### src/rtl/ethernet_header_parser.sv
// RX Ethernet header parser: strips the 14-byte header, latches its fields,
// filters frames on destination MAC and forwards payload with backpressure.
module ethernet_header_parser #(
  parameter bit PROMISCUOUS = 1'b0,
  parameter int CNT_WIDTH   = 16
) (
  input  logic                 clk,
  input  logic                 reset,
  input  logic [47:0]          local_mac,
  input  logic [7:0]           s_axis_tdata,
  input  logic                 s_axis_tvalid,
  output logic                 s_axis_tready,
  input  logic                 s_axis_tlast,
  output logic [7:0]           m_axis_tdata,
  output logic                 m_axis_tvalid,
  input  logic                 m_axis_tready,
  output logic                 m_axis_tlast,
  output logic                 hdr_valid,
  output logic [47:0]          hdr_mac_destination,
  output logic [47:0]          hdr_mac_source,
  output logic [15:0]          hdr_eth_type_length,
  output logic                 rx_runt,
  output logic [CNT_WIDTH-1:0] drop_count,
  output logic [CNT_WIDTH-1:0] runt_count
);

  typedef enum logic [1:0] {HEADER, PAYLOAD, DROP} state_e;

  localparam logic [CNT_WIDTH-1:0] CNT_ONE = CNT_WIDTH'(1);

  state_e               state_q;
  logic [3:0]           idx_q;
  logic [47:0]          dst_q, src_q;
  logic [15:0]          type_q;
  logic                 match_q;
  logic [47:0]          hdr_dst_q, hdr_src_q;
  logic [15:0]          hdr_type_q;
  logic                 hdr_valid_q, rx_runt_q;
  logic [CNT_WIDTH-1:0] drop_cnt_q, runt_cnt_q;

  logic        in_fire;
  logic        in_payload;
  logic [47:0] dst_d, src_d;
  logic [15:0] type_d;
  logic        mac_match;

  assign in_payload = (state_q == PAYLOAD);
  assign in_fire    = s_axis_tvalid & s_axis_tready;

  assign s_axis_tready = in_payload ? m_axis_tready : 1'b1;
  assign m_axis_tvalid = in_payload & s_axis_tvalid;
  assign m_axis_tlast  = in_payload & s_axis_tlast;
  assign m_axis_tdata  = in_payload ? s_axis_tdata : 8'h00;

  // Fields are shifted in MSB-first, so each incoming byte lands in the low byte.
  assign dst_d  = {dst_q[39:0], s_axis_tdata};
  assign src_d  = {src_q[39:0], s_axis_tdata};
  assign type_d = {type_q[7:0], s_axis_tdata};

  // Evaluated while header byte 5 is accepted, when dst_d holds the full address.
  assign mac_match = PROMISCUOUS || (dst_d == local_mac) || (dst_d == 48'hFFFF_FFFF_FFFF);

  always_ff @(posedge clk) begin
    if (reset) begin
      state_q     <= HEADER;
      idx_q       <= 4'd0;
      dst_q       <= '0;
      src_q       <= '0;
      type_q      <= '0;
      match_q     <= 1'b0;
      hdr_dst_q   <= '0;
      hdr_src_q   <= '0;
      hdr_type_q  <= '0;
      hdr_valid_q <= 1'b0;
      rx_runt_q   <= 1'b0;
      drop_cnt_q  <= '0;
      runt_cnt_q  <= '0;
    end else begin
      hdr_valid_q <= 1'b0;
      rx_runt_q   <= 1'b0;
      if (in_fire) begin
        case (state_q)
          HEADER: begin
            if (idx_q <= 4'd5) begin
              dst_q <= dst_d;
            end else if (idx_q <= 4'd11) begin
              src_q <= src_d;
            end else begin
              type_q <= type_d;
            end
            if (idx_q == 4'd5) begin
              match_q <= mac_match;
            end
            // A frame ending anywhere in the header, including byte 13, is a runt.
            if (s_axis_tlast) begin
              rx_runt_q <= 1'b1;
              idx_q     <= 4'd0;
              if (~&runt_cnt_q) begin
                runt_cnt_q <= runt_cnt_q + CNT_ONE;
              end
            end else if (idx_q == 4'd13) begin
              idx_q <= 4'd0;
              if (match_q) begin
                state_q     <= PAYLOAD;
                hdr_dst_q   <= dst_q;
                hdr_src_q   <= src_q;
                hdr_type_q  <= type_d;
                hdr_valid_q <= 1'b1;
              end else begin
                state_q <= DROP;
                if (~&drop_cnt_q) begin
                  drop_cnt_q <= drop_cnt_q + CNT_ONE;
                end
              end
            end else begin
              idx_q <= idx_q + 4'd1;
            end
          end
          PAYLOAD, DROP: begin
            if (s_axis_tlast) begin
              state_q <= HEADER;
            end
          end
          default: state_q <= HEADER;
        endcase
      end
    end
  end

  assign hdr_valid           = hdr_valid_q;
  assign rx_runt             = rx_runt_q;
  assign hdr_mac_destination = hdr_dst_q;
  assign hdr_mac_source      = hdr_src_q;
  assign hdr_eth_type_length = hdr_type_q;
  assign drop_count          = drop_cnt_q;
  assign runt_count          = runt_cnt_q;

endmodule

### config.mk
export PLATFORM = ihp-sg13g2
export DESIGN_NAME = ethernet_header_parser
export DESIGN_NICKNAME = d
export VERILOG_FILES = /design/src/rtl/ethernet_header_parser.sv
export SDC_FILE = /design/constraint.sdc
export NUM_CORES = 1
export LEC_CHECK = 0
export ABC_AREA = 0
export BUFFER_PORTS_ARGS = -buffer_cell sg13g2_buf_1
export CAP_MARGIN = 20
export CORE_MARGIN = 35
export CORE_UTILIZATION = 29
export DETAILED_ROUTE_END_ITERATION = 7
export PLACE_DENSITY_LB_ADDON = 0.08
export SYNTH_ARGS = -nofsm -noshare
export SYNTH_HDL_FRONTEND = slang
export SYNTH_SLANG_ARGS = --single-unit
### constraint.sdc
create_clock -name clk -period 2.9 [get_ports clk]
set_clock_uncertainty 0.1 [all_clocks]
set_input_delay 0.58 -clock clk [delete_from_list [all_inputs] [get_ports clk]]
set_output_delay 0.58 -clock clk [all_outputs]
set_load 0.005 [all_outputs]
==> reports/metrics.csv, run 1 <==
stage,metric,value,unit
finish,fin_cells,1846,
synth,yosysSeqAreaShare,54.2,%
die,die_x,353,µm
die,dieArea,125000,µm²
min_path,hp-class,flip-flop to flip-flop,
synth,syn_inst,1301,
grt,grt_usage,6.01,%
synth,ys_ff_latch,257,
timing,post-route-period-util,69.0,%
synth,yosysTopAreaCellShare,54.2,%
die,rows,74,
power_and_ir_drop,power.leakage,3280,nW
timing,final_max_slew_viol_count,0,
clock_network,ctsHoldBuffers,0,
critical_path,timing.rr.start,idx_q[1],
die,fp.dieH,353,µm
clock_network,cts_sinks,257,
finish,seq_area,12600,µm²
clock_network,worstSkewPairLatency,280,ps
power_and_ir_drop,netSwitchingFraction,15.7,%
clock_network,cts_resized,0,
detailed_routing,route.detailed.drc,0,
place,post-place-ws,550,ps
finish,layout_common_cells,"nand2_1 (349), buf_1 (330), dfrbpq_1 (257), tiehi (257), a21oi_1 (146)",
timing,timing.final.hold_violations,0,
die,initial_utilization,29.4,%
power_and_ir_drop,ir_worst_vdd,12.6,mV
power_and_ir_drop,power_switching,1.37,mW
timing,fmax,500,MHz
finish,drive_gt1_share,12.9,%
grt,grt_overflow,0,
detailed_routing,first_iter_violations,313,
critical_path,cp_max_fo,8,
detailed_routing,antenna_left,0,
critical_path,worstPathArrival,2050,ps
finish,antennaDiodeCount,0,
timing,fin_tns_setup,0,ps
timing,setup_slack,900,ps
run,cap_violations,0,
power_and_ir_drop,finalPower,8.76,mW
timing,rsz0062_at_grt,no,
timing,period_minus_slack,2000,ps
grt,antenna_found_initial,0,
finish,nNetsFinal,1900,
finish,final_common_cell,nand2_1,
grt,grt_max_degree,9,
synth,avgSynthCellArea,17.8,µm²
die,n_tap_cell,0,
timing,fin_hold_ws,191,ps
detailed_routing,vias,9734,
power_and_ir_drop,pwr-share-comb,2.3,%
min_path,hp-start,hdr_eth_type_length[14],
detailed_routing,vias_per_cell,5.27,
critical_path,path_class,input pin to flip-flop,
synth,synth_top_area_cell,dfrbpq_1,
place,hpwl,46300,µm
clock_network,htreeDepth,3,
synth,syn_area,23200,µm²
clock_network,postCtsSetupRepairBufs,0,
grt,grt_pass1_wl,84300,µm
detailed_routing,drt-total-wl,58100,µm
place,globalplace.congestion,0.564,
synth,ys_types,36,
finish,synthToLayoutAreaGrowth,22.2,%
clock_network,cts_tree,built,
critical_path,worstSetupStartpointType,input pin,
synth,yosys-top-cells-area,"dfrbpq_1 (54%), nand2_1 (11%), a21oi_1 (5.7%)",
grt,grt_pass1_vias,10700,
power_and_ir_drop,power_density,309,nW/µm²
power_and_ir_drop,power_frac_seq,55.3,%
power_and_ir_drop,power_frac_clock,42.4,%
detailed_routing,drt_first_pass_iters,4,
synth,ys.warnings.count,1,
timing,slew_headroom,81.4,%
detailed_routing,wl_per_cell,31.5,µm
clock_network,cts_root_buf,buf_16,
place,dp_cells,1795,
clock_network,cts_buffers,42,
timing,tightestPinTransition,467,ps
clock_network,path_clk_slew,30,ps
power_and_ir_drop,intPower,7.38,mW
critical_path,worstPathRequired,2950,ps
timing,drv_fanout,0,
finish,nFillCells,5149,
critical_path,endpoint_kind,flip-flop,
die,io_pins,218,
timing,setup_violations,0,
synth,synth-main-ff-cell,dfrbpq_1,
clock_network,clk_path_buf_depth,3,
place,io_buffers,217,
die,core,79100,µm²
run_status,outcome,completed,
finish,multi_input_area,9010,µm²
critical_path,startpoint,s_axis_tvalid,
==> registers in the layout (all words and copies together) (netlist names) <==
signal	cells
drop_count	16
type_q	8
idx_q	4
hdr_eth_type_length	16
rx_runt	1
dst_q	48
hdr_valid	1
state_q	2
hdr_mac_source	48
hdr_mac_destination	48
src_q	48
match_q	1
runt_count	16
==> power groups by stage <==
| stage | combinational (mW) | clock [mW] | sequential (mW) |
|---|---|---|---|
| floorplan | 0.134 | 0 | 4.87 |
| global route | 0.233 | 3.90 | 4.84 |
| global placement | 0.201 | 0 | 4.88 |
| CTS | 0.203 | 3.77 | 4.84 |
| finish | 0.203 | 3.71 | 4.84 |
| detailed placement | 0.203 | 0 | 4.88 |
==> kinds of logic after synthesis <==
| group | after synthesis | share of synthesized area, % |
|---|---|---|
| compound gates | 247 | 11.5 |
| buf+inv | 121 | 6.90 |
| simple gates | 601 | 22.4 |
| xor+xnor | 58 | 3.63 |
| other cells | 1 | 0.0313 |
| flops | 257 | 54.2 |
| mux | 16 | 1.25 |
==> metal layers <==
layer	GRT usage [%]	vias up	wire length [µm]
Metal1	-	5349	-
Metal2	12.4	4338	26600
Metal3	11.7	45	31300
Metal4	0	2	254
Metal5	0	-	23
==> metrics by stage <==
stage	cell area (µm²)	utilization [%]
floorplan	25100	-
global placement	26100	33.0
detailed placement	26100	33.0
CTS	28400	35.9
global route	28400	35.9
finish	28400	35.9
==> critical path, stage by stage <==
cell and delay (ps):
buf_1 160, inv_4 60, nor3_1 120, buf_1 180, nand3_1 360, buf_4 200, buf_2 100, buf_1 140
nand2_1 80, a21oi_2 50
==> layout make-up <==
type                    count  share of cell area (%)
repair buffers            344                    8.97
multi-input cells         922                    31.8
tie cells                 257                    6.57
clock buffers              50                    7.99
flip-flops and latches    257                    44.4
inverters                  15                   0.307
clock inverters             1                  0.0192
==> final timing paths <==
check | end | slack (ps) | cells after the start
worst max-delay path | hdr_mac_source[21] | 900 | 10
worst min-delay path | hdr_eth_type_length[14] | 190 | 2
worst max register to register | hdr_mac_source[17] | 1070 | 7
worst min register to register | hdr_eth_type_length[14] | 190 | 2
==> cells in the mapped netlist (all sizes together), types with 11 or more instances <==
master,number
mux2,16
inv,15
a21oi,226
o21ai,20
dfrbpq,257
nor3,14
buf,106
nand4,36
nor2,29
nor4,14
or3,11
nand2,431
xnor2,52
and2,23
nand3,17
(Power assumes the default switching activity.)
==> run 2, diff against run 1 <==
==> constraint.sdc (replaced) <==
create_clock -name clk -period 1.95 [get_ports clk]
set_clock_uncertainty 0.1 [all_clocks]
set_input_delay 0.39 -clock clk [delete_from_list [all_inputs] [get_ports clk]]
set_output_delay 0.39 -clock clk [all_outputs]
set_load 0.005 [all_outputs]
==> reports/metrics.csv, run 2 (synthesis gave the netlist of run 1 again) <==
stage,metric,value,unit,change
run_status,outcome,completed,,
die,die_x,353,µm,unchanged
critical_path,cp_max_fo,7,,-1
clock_network,clk_path_buf_depth,3,,unchanged
die,fp.dieH,353,µm,unchanged
grt,grt_pass1_wl,85800,µm,+1.9%
finish,antennaDiodeCount,0,,unchanged
power_and_ir_drop,intPower,11.0,mW,+49%
finish,utilization,36.5,%,+0.66 points
detailed_routing,wl_per_cell,31.3,µm,-0.74%
run,cap_violations,0,,unchanged
place,dp_cells,1824,,+1.6%
power_and_ir_drop,power_density,451,nW/µm²,+46%
power_and_ir_drop,pwr-share-comb,2.5,%,+0.2 points
grt,grt_pass1_vias,10900,,+2.0%
power_and_ir_drop,power_frac_clock,42.3,%,about the same
detailed_routing,vias_per_cell,5.18,,-1.7%
finish,final_common_cell,nand2_1,,
timing,setup_violations,0,,unchanged
grt,grt_max_degree,9,,unchanged
clock_network,cts_root_buf,buf_16,,
finish,multi_input_area,9010,µm²,unchanged
clock_network,ctsHoldBuffers,0,,unchanged
critical_path,r2r_setup_slack,390,ps,-680 ps
die,core,79100,µm²,unchanged
die,initial_utilization,29.4,%,unchanged
critical_path,crit_top_cell,buf_1,,
power_and_ir_drop,finalPower,13.0,mW,+49%
finish,drive_gt1_share,14.5,%,+1.6 points
detailed_routing,route.detailed.drc,0,,unchanged
timing,tightestPinTransition,307,ps,-160 ps
die,rows,74,,unchanged
die,io_pins,218,,unchanged
critical_path,critPathMaxStageDelay,240,ps,-120 ps
power_and_ir_drop,power_frac_seq,55.2,%,about the same
critical_path,endpoint_kind,output port,,
detailed_routing,antenna_left,0,,unchanged
power_and_ir_drop,netSwitchingFraction,15.6,%,-0.047 points
grt,grt_overflow,0,,unchanged
clock_network,worstSkewPairLatency,270,ps,about the same
critical_path,worstPathCellList,inv_1 > nor2_1 > buf_1 > and2_1 > buf_1,,
critical_path,worstPathRequired,1460,ps,-1490 ps
power_and_ir_drop,power_switching,2.03,mW,+48%
timing,fin_tns_setup,0,ps,unchanged
critical_path,worstSetupStartpointType,flip-flop,,
clock_network,cts_resized,0,,unchanged
detailed_routing,vias,9721,,-0.13%
place,place_area,26600,µm²,+2.0%
timing,rsz0062_at_grt,no,,
clock_network,cts_tree,built,,
finish,layout_common_cells,"nand2_1 (349), buf_1 (326), dfrbpq_1 (257), tiehi (257), a21oi_1 (146)",,
place,globalplace.congestion,0.565,,+0.11%
die,n_tap_cell,0,,unchanged
critical_path,worstPathArrival,1150,ps,-900 ps
timing,period_minus_slack,1640,ps,
detailed_routing,first_iter_violations,358,,+14%
place,hpwl,47900,µm,+3.3%
place,io_buffers,217,,unchanged
grt,antenna_found_initial,0,,unchanged
finish,seq_area,12600,µm²,unchanged
timing,fmax,609,MHz,
finish,nNetsFinal,1929,,+1.5%
critical_path,path_class,flip-flop to output port,,
critical_path,rr_worst_depth,8,,+1
clock_network,cts_buffers,42,,unchanged
clock_network,cts_sinks,257,,unchanged
finish,nFillCells,5137,,-0.23%
critical_path,slowest_stage,dfrbpq_1,,
power_and_ir_drop,power.leakage,3250,nW,-0.80%
clock_network,postCtsSetupRepairBufs,0,,unchanged
finish,synthToLayoutAreaGrowth,24.5,%,
die,dieArea,125000,µm²,unchanged
power_and_ir_drop,ir_worst_vdd,18.8,mV,+50%
clock_network,htreeDepth,3,,unchanged
timing,timing.final.hold_violations,0,,unchanged
timing,post-route-period-util,84.3,%,
timing,final_max_slew_viol_count,0,,unchanged
finish,post-route-cell-area,28900,µm²,+1.8%
timing,slew_headroom,87.8,%,+6.4 points
detailed_routing,drt-total-wl,58600,µm,+0.82%
timing,drv_fanout,0,,unchanged
min_path,min_path_cells,2,,unchanged
min_path,hp-class,flip-flop to flip-flop,,
detailed_routing,drt_first_pass_iters,4,,unchanged
grt,grt_usage,6.11,%,+0.11 points
clock_network,path_clk_slew,30,ps,about the same
finish,fin_cells,1875,,+1.6%
-- run 2: cell count changes in the layout (fill, tap and decap cells not counted) --
cell,before,now
buf_8,0,14
buf_2,10,20
buf_4,4,13
buf_1,330,326
-- run 2: worst max-delay path: cells and delay by family, from the launching register on --
family | cells | cell delay, ps
buffers and inverters | 3 | 360
AND/OR/NAND/NOR | 2 | 280
flip-flops | 1 | 240
-- run 2: final timing paths --
| kind | from | end |
|---|---|---|
| max | state_q[0] | m_axis_tdata[0] |
| min | hdr_mac_source[4] | hdr_mac_source[4] |
| max reg2reg | idx_q[1] | hdr_mac_destination[31] |
| min reg2reg | hdr_mac_source[4] | hdr_mac_source[4] |
-- run 2: final cells by class --
cell class                 instances  area share, %
clock buffer                      50           7.85
clock inverter                     1         0.0188
inverter                          15          0.301
multi-input combinational        922           31.2
sequential                       257           43.6
tie                              257           6.46
timing repair buffer             373           10.6
-- run 2: layer usage --
metal   wire length, µm  GRT usage [%]  vias to the layer above
Metal1                -              -                     5409
Metal2            27300           12.6                     4290
Metal3            31200           11.9                       22
Metal4              131              0                        0
Metal5                0              0                        -
-- run 2: per-stage QoR --
stage / hold WS (ps) / setup slack [ps]
3_5_place_dp: 186 / 90.4
2_1_floorplan: 178 / 526
5_1_grt: 200 / 161
3_3_place_gp: 181 / 99.4
4_1_cts: 190 / 263
6_report: 187 / 307
-- run 2: power groups by stage --
stage                     registers (mW)  logic, mW  clock network, mW
after floorplan                     7.24      0.199                  0
final                               7.20      0.327               5.51
after detailed placement            7.26      0.328                  0
after global placement              7.26      0.327                  0
after CTS                           7.20      0.329               5.61
after global routing                7.20      0.374               5.82
